File: src/rtl/pdu_pkg.sv
// Shared types and defaults for the PDU run/step/breakpoint controller.
package pdu_pkg;

  localparam int NSTEP_W_DEF = 8;
  localparam int CNT_W_DEF   = 32;

  typedef enum logic [1:0] {
    S_IDLE = 2'b00,
    S_STEP = 2'b01,
    S_RUN  = 2'b10,
    S_BRK  = 2'b11
  } pdu_state_e;

endpackage

File: src/rtl/pdu_sync_edge.sv
// Two-flop synchronizer for a raw switch/button, with a one-cycle rising-edge pulse.
module pdu_sync_edge (
  input  logic clk_i,
  input  logic rst_i,
  input  logic d_i,
  output logic level_o,
  output logic rise_o
);

  logic [1:0] sync_q;
  logic       prev_q;

  always_ff @(posedge clk_i) begin
    if (rst_i) begin
      sync_q <= 2'b00;
      prev_q <= 1'b0;
    end else begin
      sync_q <= {sync_q[0], d_i};
      prev_q <= sync_q[1];
    end
  end

  assign level_o = sync_q[1];
  assign rise_o  = sync_q[1] & ~prev_q;

endmodule

File: src/rtl/pdu_run_ctrl.sv
// Run/step/breakpoint controller producing a registered CPU clock enable and a cycle counter.
// Define PDU_BRK_EN to build the PC breakpoint comparator and the BRK state.
//
//   state  | meaning
//   IDLE   | CPU halted, waiting for run level or step press
//   STEP   | issuing a burst of `remaining` enables
//   RUN    | free running, one enable per cycle
//   BRK    | halted on PC breakpoint until run drops or step pressed
module pdu_run_ctrl
  import pdu_pkg::*;
#(
  parameter int NSTEP_W = NSTEP_W_DEF,
  parameter int CNT_W   = CNT_W_DEF
) (
  input  logic               clk_i,
  input  logic               rst_i,
  input  logic               run_i,
  input  logic               step_i,
  input  logic [NSTEP_W-1:0] nstep_i,
  input  logic               brk_en_i,
  input  logic [31:0]        brk_addr_i,
  input  logic [31:0]        pc_i,
  input  logic               clr_cnt_i,
  output logic               cpu_ce_o,
  output logic [1:0]         state_o,
  output logic               halted_o,
  output logic [CNT_W-1:0]   cyc_cnt_o
);

  localparam logic [NSTEP_W-1:0] STEP_ONE = NSTEP_W'(1);
  localparam logic [CNT_W-1:0]   CNT_ONE  = CNT_W'(1);

  logic run_r;
  logic step_p;
  logic run_rise_unused;

  pdu_sync_edge u_sync_run (
    .clk_i   (clk_i),
    .rst_i   (rst_i),
    .d_i     (run_i),
    .level_o (run_r),
    .rise_o  (run_rise_unused)
  );

  logic step_level_unused;

  pdu_sync_edge u_sync_step (
    .clk_i   (clk_i),
    .rst_i   (rst_i),
    .d_i     (step_i),
    .level_o (step_level_unused),
    .rise_o  (step_p)
  );

  pdu_state_e         state_q, state_d;
  logic [NSTEP_W-1:0] remaining_q, remaining_d;
  logic               skip_q, skip_d;
  logic               ce_q, ce_d;
  logic               halted_q, halted_d;
  logic [CNT_W-1:0]   cnt_q, cnt_d;
  logic [NSTEP_W-1:0] nstep_eff;
  logic               hit;
  logic               ce_out;

  assign nstep_eff = (nstep_i == '0) ? STEP_ONE : nstep_i;

`ifdef PDU_BRK_EN
  assign hit = (state_q == S_RUN) & brk_en_i & (pc_i == brk_addr_i) & ~skip_q;
`else
  logic unused_brk;
  assign hit        = 1'b0;
  assign unused_brk = ^{brk_en_i, brk_addr_i, pc_i, skip_q};
`endif

  // A hit suppresses the already-registered enable so the CPU never fetches past brk_addr.
  assign ce_out = ce_q & ~hit;

  always_comb begin
    state_d     = state_q;
    remaining_d = remaining_q;
    skip_d      = skip_q;
    ce_d        = 1'b0;
    case (state_q)
      S_IDLE: begin
        if (run_r) begin
          state_d = S_RUN;
          skip_d  = 1'b1;
          ce_d    = 1'b1;
        end else if (step_p) begin
          state_d     = S_STEP;
          remaining_d = nstep_eff;
        end
      end
      S_STEP: begin
        ce_d        = 1'b1;
        remaining_d = remaining_q - STEP_ONE;
        if (run_r) begin
          state_d     = S_RUN;
          skip_d      = 1'b1;
          remaining_d = '0;
        end else if (remaining_q <= STEP_ONE) begin
          state_d     = S_IDLE;
          remaining_d = '0;
        end
      end
      S_RUN: begin
        if (ce_out) skip_d = 1'b0;
        if (!run_r) begin
          state_d = S_IDLE;
        end else if (hit) begin
          state_d = S_BRK;
        end else begin
          ce_d = 1'b1;
        end
      end
      S_BRK: begin
        if (step_p) begin
          state_d     = S_STEP;
          remaining_d = nstep_eff;
        end else if (!run_r) begin
          state_d = S_IDLE;
        end
      end
      default: state_d = S_IDLE;
    endcase
  end

  assign halted_d = (state_d == S_IDLE) || (state_d == S_BRK);

  always_comb begin
    cnt_d = cnt_q;
    if (clr_cnt_i)   cnt_d = '0;
    else if (ce_out) cnt_d = cnt_q + CNT_ONE;
  end

  always_ff @(posedge clk_i) begin
    if (rst_i) begin
      state_q     <= S_IDLE;
      remaining_q <= '0;
      skip_q      <= 1'b0;
      ce_q        <= 1'b0;
      halted_q    <= 1'b1;
      cnt_q       <= '0;
    end else begin
      state_q     <= state_d;
      remaining_q <= remaining_d;
      skip_q      <= skip_d;
      ce_q        <= ce_d;
      halted_q    <= halted_d;
      cnt_q       <= cnt_d;
    end
  end

  assign cpu_ce_o  = ce_out;
  assign state_o   = state_q;
  assign halted_o  = halted_q;
  assign cyc_cnt_o = cnt_q;

endmodule
File: config.mk
export PLATFORM = ihp-sg13g2
export DESIGN_NAME = pdu_run_ctrl
export DESIGN_NICKNAME = d
export VERILOG_FILES = /design/src/rtl/pdu_pkg.sv /design/src/rtl/pdu_sync_edge.sv /design/src/rtl/pdu_run_ctrl.sv
export SDC_FILE = /design/constraint.sdc
export NUM_CORES = 1
export LEC_CHECK = 0
export BUFFER_PORTS_ARGS = -buffer_cell sg13g2_buf_4
export CAP_MARGIN = 10
export CORE_UTILIZATION = 45
export CTS_CLUSTER_DIAMETER = 80
export CTS_CLUSTER_SIZE = 5
export DETAILED_ROUTE_END_ITERATION = 10
export PLACE_DENSITY_LB_ADDON = 0.3
export SYNTH_ARGS = -nofsm -noshare
export SYNTH_HDL_FRONTEND = slang
export SYNTH_HIERARCHICAL = 1
export SYNTH_SLANG_ARGS = --single-unit
File: constraint.sdc
create_clock -name clk_i -period 1.39 [get_ports clk_i]
set_input_delay 0.139 -clock clk_i [delete_from_list [all_inputs] [get_ports clk_i]]
set_output_delay 0.139 -clock clk_i [all_outputs]
set_load 0.1 [all_outputs]
# Word level (Yosys, flattened, before mapping)
# Index checks and enable logic that the tools add are counted.
# W data, S select, Z words.
# word_totals
register_bits	49
latchBits	0
ram_bits	0
romBits	0
input_bits	78
output_inout_bits	36
word_cells	41
memories	0
# op_classes
n_addsub	2
n_mul	0
div_mod_pow	0
n_lt_le_gt_ge	1
eq_ne	5
shift	0
mux	15
n_bitwise	2
n_reduce_logical	8
# op_table
op	count
$mux W8	5
$add A32 B1 Y32 const B	1
$pmux W8 S3	1
$mux W2	6
$le A8 B1 Y1 const B	1
$logic_not A8 Y1	1
$pmux W2 S4	1
$sub A8 B1 Y8 const B	1
$eq A2 B2 Y1 const B	3
$logic_not A2 Y1	2
$reduce_or A2 Y1	2
$reduce_bool A3 Y1	1
$eq A2 B1 Y1 const B	1
$ne A2 B2 Y1 const B	1
$pmux W1 S2	1
$reduce_and A2 Y1	1
$and A1 B1 Y1	1
$logic_or A1 B1 Y1	1
$mux W1	1
$not A1 Y1	1

# Logic depth before layout (Yosys ltp)
# Gate-level depths: netlist of the first run.
# depth
ltp_word	7
depth_mapped	7
depth_no_buf	6

# By module
# The synthesis of the first run kept the hierarchy.
# modules_own_cells
mod	n_inst	cells_per_inst	area_each_um2	seq_area_each_um2
pdu_run_ctrl	1	249	4169.3	2155.5
pdu_sync_edge	2	8	197.8	147.0

# Worst setup path before layout of the first run
# Ideal clock, no wire load.
# synth_path
path_type	reg-to-reg
from	reg cnt_q[0] (netlist: cyc_cnt_o[0])
to	reg cnt_q[31] (netlist: cyc_cnt_o[31])
setup_time_ns	0.124
arrival_time_ns	1.581
required_time_ns	1.266
setup_slack_ns	-0.314
path_stages_with_launch	6
n_path_buf	0
synth_period_minus_slack_ns	1.704
path_cell_list	dfrbpq_1 -> nand4_1 -> nor4_2 -> nand4_1 -> or3_1 -> a21oi_1
# synth_via
elab_chain_len	1
# synth_lines
item	line	rtl
start: declaration	pdu_run_ctrl.sv:60	logic [CNT_W-1:0] cnt_q, cnt_d;
start signal: assignment	pdu_run_ctrl.sv:150	cnt_q <= cnt_d;
$add A32 B1 Y32	pdu_run_ctrl.sv:133	else if (ce_out) cnt_d = cnt_q + CNT_ONE;
# Every way passes these cells.
# A chain may end at the register's enable or synchronous reset.

# Worst setup path in the final report of the first run
# layout_path
from	reg cnt_q[2] (netlist: cyc_cnt_o[2])
to	reg cnt_q[19] (netlist: cyc_cnt_o[19])
# The elaborated chain is that of the path after synthesis.

==> out/metrics.cfg, run 1 <==
[run_status]
outcome = completed

[synth]
syn_area_sq_mm = 0.00449
avgSynthCellArea_sq_um = 17.1
synth_cells = 262
yosys_warnings = 5

[detailed_routing]
wl_per_cell_um = 19.8
metal4WireLength_um = 77
num_vias = 1996
drt-metal2-wl_um = 4340
drtIter0Drc = 96
wl_um = 7660
vias_per_cell = 5.16
drc = 0
route.metal3.wl_um = 3240
antenna_left = 0
dr.pass1.iters = 4

[floorplanning]
die_h_um = 135
start_util_pct = 46.0
core-area_sq_mm = 0.00977
chipWidth_um = 135
fp.dieArea_sq_mm = 0.0182
rows = 26
n_tap_cell = 0
io_pins = 114

[clock_tree]
numCtsBuffers = 9
cts_buffer_depth = 2
cts_resized = 0
cts_root_buf = buf_4
clkSlewWorstSetupHoldPaths_ns = 0.05
clk_latency_ns = 0.23
cts_sinks = 49
cts_hold_buf = 0
cts_tree = built
htreeDepth = 3

[power]
internal_power_mw = 2.25
ir_worst_vdd_v = 0.00421
p_sw_share_pct = 16.0
leakage_nw = 273
p_sw_uw = 427
power_frac_seq_pct = 72.5
power_density_mw_per_mm2 = 458
clockPowerShare_pct = 21.1
combPwrFrac_pct = 6.4

[job]
drv_cap = 0

[finish]
post-route-util_pct = 59.8
final_cells = 387
diodes = 0
fin_nets = 460
multi_input_area_sq_mm = 0.00198
nFillCells = 539
regArea_sq_mm = 0.00244
area_delta_synth_final_pct = 30.1
drive_gt1_share_pct = 22.0
finalInstanceArea_sq_mm = 0.00584

[critical_path]
end_kind = flip-flop
crit_path_start_kind = flip-flop
worstPathMaxFanout = 8
path_class = reg -> reg
crit_required_ns = 1.50
cp.arrival_ns = 1.38

[timing]
period_needed_ns = 1.27
holdWs_ns = 0.0424
fin_setup_tns_ns = 0
setup-violations-final = 0
slew_headroom_pct = 86.5
fin_skew_ns = 0.00429
fmax_mhz = 787
hold_viol = 0
slew_violations = 0
fin_crit_sh_pct = 91.5
fanout_violations = 0
tightest_slew_ns = 0.338

[global_route]
antenna_found_initial = 0
grt_pass1_vias = 2007
grt_use_total_pct = 6.17
grt_pass1_wl_um = 12500
grt_start_max_net_pins = 9
grt-ovfl-total = 0

[place]
port_buffers = 48
placed_cells = 369
gp_congestion = 0.517
placed_cell_area_sq_mm = 0.00566
dpl.hpwl_um = 6010

[worst_hold_path]
hold_class = in -> reg

[per-stage QoR]
| stage | setup WS [ns] | total power, mW |
|---|---|---|
| final | 0.119 | 2.67 |
| after global routing | -0.00667 | 2.77 |
| after CTS | 0.0740 | 2.70 |
| after detailed placement | 0.0922 | 2.13 |
| after global placement | 0.110 | 2.13 |
| after floorplan | -0.0911 | 2.08 |
[routing by layer]
layer / track usage (%) / part of all wire [%] / vias up
Metal1: - / - / 1130
Metal2: 16.6 / 57 / 849
Metal3: 8.96 / 42 / 17
Metal4: 0 / 1.0 / 0
Metal5: 0 / 0 / -
[layout by cell type (no fill, tap or decap)]
cell and count:
xor2_1 24, buf_2 2, a22oi_1 5, or2_1 4, and2_1 8, or3_1 1, nor2_1 37, nor2b_2 2
a221oi_1 2, nor3_1 13, inv_1 12, nand2_1 13, o21ai_1 16, dfrbpq_1 27, and3_1 6, tiehi 49
nand3b_1 1, nand3_1 12, a21oi_1 11, buf_1 22, xnor2_1 7, nand2b_1 6, a21o_1 1, buf_4 57
dfrbpq_2 22, nor4_2 2, nand4_1 10, nor4_1 3, nor2b_1 10, and4_1 2
[flip-flops by register name, summed over array words and instances, names as in the netlist]
name                count
u_sync_step/sync_q      2
ce_q                    1
cyc_cnt_o              32
u_sync_step/prev_q      1
remaining_q             8
state_o                 2
u_sync_run/sync_q       2
halted_o                1
[final timing paths]
kind,from,to,slack [ns],cells after the start
worst max-delay path,cyc_cnt_o[2],cyc_cnt_o[19],0.12,8
worst min-delay path,rst_i,remaining_q[7],0.04,2
worst max register to register,cyc_cnt_o[2],cyc_cnt_o[19],0.12,8
worst min register to register,u_sync_run/sync_q[0],u_sync_run/sync_q[1],0.26,1
[power groups by stage]
stage                     Sequential, mW  Clock, mW  Combinational (mW)
after floorplan                     1.98          0              0.0972
after global placement              1.96          0               0.165
after detailed placement            1.96          0               0.168
after CTS                           1.94      0.591               0.169
after global routing                1.94      0.652               0.188
final                               1.94      0.564               0.172
[timing repair]
item | in CTS | in global routing
endpoints found under the hold margin | 0 | 0
setup buffers | 0 | 2
endpoints found under the setup margin | 0 | 8
[cell type report]
cell class,count,area share [%]
repair buffers,72,15.0
tie cells,49,6.09
inverters,5,0.466
multi-input cells,196,33.8
clock buffers,9,2.24
clock inverters,7,0.652
flip-flops and latches,49,41.8
[worst max-delay path: stages (launching register included)]
cell and delay, ns:
dfrbpq_2 0.21, nand4_1 0.12, buf_2 0.11, nor4_2 0.14
buf_1 0.19, buf_1 0.12, nand3_1 0.09, xor2_1 0.11
nor2_1 0.05
Note: power is estimated with default switching activity, not from simulation.
==> inputs of run 2 (changes only) <==
- CORE_UTILIZATION: 45 -> 53
- clock period: 1.39 -> 1.6 ns (I/O delays scaled with it)
==> out/metrics.cfg, run 2 (same netlist as run 1, synthesis figures left out) <==
[place]
gp_congestion = 0.530
dpl.hpwl_um = 5800
placed_cell_area_sq_mm = 0.00559
place_ws_ns = 0.181
port_buffers = 48
placed_cells = 363

[clock_tree]
clkSlewWorstSetupHoldPaths_ns = 0.05
cts_sinks = 49
cts_hold_buf = 0
cts_resized = 0
clk_latency_ns = 0.23
numCtsBuffers = 9
postCtsSetupRepairBufs = 0
cts_root_buf = buf_4
cts_tree = built
cts_buffer_depth = 2
htreeDepth = 3

[power]
power_frac_seq_pct = 72.5
internal_power_mw = 1.95
ir_worst_vdd_v = 0.00295
p_sw_uw = 373
total_power_mw = 2.32
leakage_nw = 169
power_density_mw_per_mm2 = 403
clockPowerShare_pct = 21.2
combPwrFrac_pct = 6.4
p_sw_share_pct = 16.1

[timing]
slew_headroom_pct = 85.0
rsz0062_at_grt = false
tightest_slew_ns = 0.376
fanout_violations = 0
period_needed_ns = 1.42
fmax_mhz = 705
hold_viol = 0
holdWs_ns = 0.0808
fin_crit_sh_pct = 88.6
slew_violations = 0
setup-violations-final = 0
fin_setup_tns_ns = 0
fin_ws_ns = 0.182
fin_skew_ns = 0.00621

[floorplanning]
die_h_um = 127
start_util_pct = 56.3
io_pins = 114
chipWidth_um = 127
rows = 23
fp.dieArea_sq_mm = 0.0161
core-area_sq_mm = 0.00797
n_tap_cell = 0

[global_route]
grt_pass1_wl_um = 12000
grt_pass1_vias = 2007
grt_use_total_pct = 6.66
grt_start_max_net_pins = 9
grt-ovfl-total = 0
antenna_found_initial = 0

[critical_path]
worst_path_most_repeated_cell = nand4_1
end_kind = flip-flop
crit_slowest_cell = nor3_1
critPathBufInv = 1
crit_cells = 6
startpoint = cyc_cnt_o[0]
path_class = reg -> reg
worstPathCellList = nand4_1 -> nor3_1 -> buf_2 -> nand4_1 -> xor2_1 -> nor2_1
crit_required_ns = 1.71
cp.arrival_ns = 1.53
timing.critical_path.to = cyc_cnt_o[22]
worstPathMaxFanout = 8
rr_endpoint = cyc_cnt_o[22]
crit_family = simple AND/OR/NAND/NOR gates
worst-r2r-setup-slack_ns = 0.18
slowest_delay_ns = 0.34
reg2reg_from = cyc_cnt_o[0]
crit_path_start_kind = flip-flop
ff2ff_path_depth = 6

[detailed_routing]
wl_um = 7380
vias_per_cell = 5.24
antenna_left = 0
dr.pass1.iters = 4
drtIter0Drc = 102
num_vias = 1985
wl_per_cell_um = 19.5
drc = 0

[finish]
area_delta_synth_final_pct = 28.2
final_cells = 379
largest_reg_flops = 32
post-route-util_pct = 72.3
drive_gt1_share_pct = 18.7
mostFrequentLayoutCell = buf_4
mostFrequentLayoutCells = buf_4, tiehi, dfrbpq_1, nor2_1, xor2_1
multi_input_area_sq_mm = 0.00198
finalInstanceArea_sq_mm = 0.00576
regArea_sq_mm = 0.00241
diodes = 0
nFillCells = 390
fin_nets = 452

[run_status]
outcome = completed

[worst_hold_path]
hold_class = in -> reg

[job]
drv_cap = 0

-- run 2: final cells by class --
cell class	count	area share (%)
Tie cell	49	6.18
Inverter	5	0.473
Clock buffer	9	2.27
Timing Repair Buffer	64	14.2
Clock inverter	7	0.662
Sequential cell	49	41.9
Multi-Input combinational cell	196	34.3
-- run 2: worst min path at each step --
| stage | from | endpoint | slack (ns) | cells after the start |
|---|---|---|---|---|
| final | rst_i | state_o[0] | 0.08 | 2 |
| after global routing | run_i | u_sync_run/sync_q[0] | 0.05 | 2 |
| after CTS | step_i | u_sync_step/sync_q[0] | 0.07 | 2 |
| after detailed placement | u_sync_run/sync_q[0] | u_sync_run/sync_q[1] | 0.26 | 1 |
| after global placement | u_sync_run/sync_q[0] | u_sync_run/sync_q[1] | 0.25 | 1 |
| after floorplan | rst_i | u_sync_step/prev_q | 0.21 | 1 |
-- run 2: worst reg2reg max path: cells and delay by family (launching register included) --
| kind | cells | stage delay, ns |
|---|---|---|
| AND/OR/NAND/NOR | 4 | 0.76 |
| XOR/XNOR | 1 | 0.13 |
| buffers and inverters | 1 | 0.21 |
| flip-flops | 1 | 0.22 |
-- run 2: power groups by stage --
stage	combinational, mW	sequential [mW]	clock (mW)
after floorplan	0.0845	1.72	0
after global placement	0.141	1.71	0
after detailed placement	0.146	1.71	0
after CTS	0.146	1.68	0.512
after global routing	0.164	1.68	0.567
final	0.148	1.68	0.492
-- run 2: layer usage --
layer / up-vias / wire (um) / global-route usage [%]
Metal4: 0 / 105 / 0
Metal1: 1115 / - / -
Metal2: 850 / 4080 / 17.2
Metal5: - / 0 / 0
Metal3: 20 / 3200 / 10.2
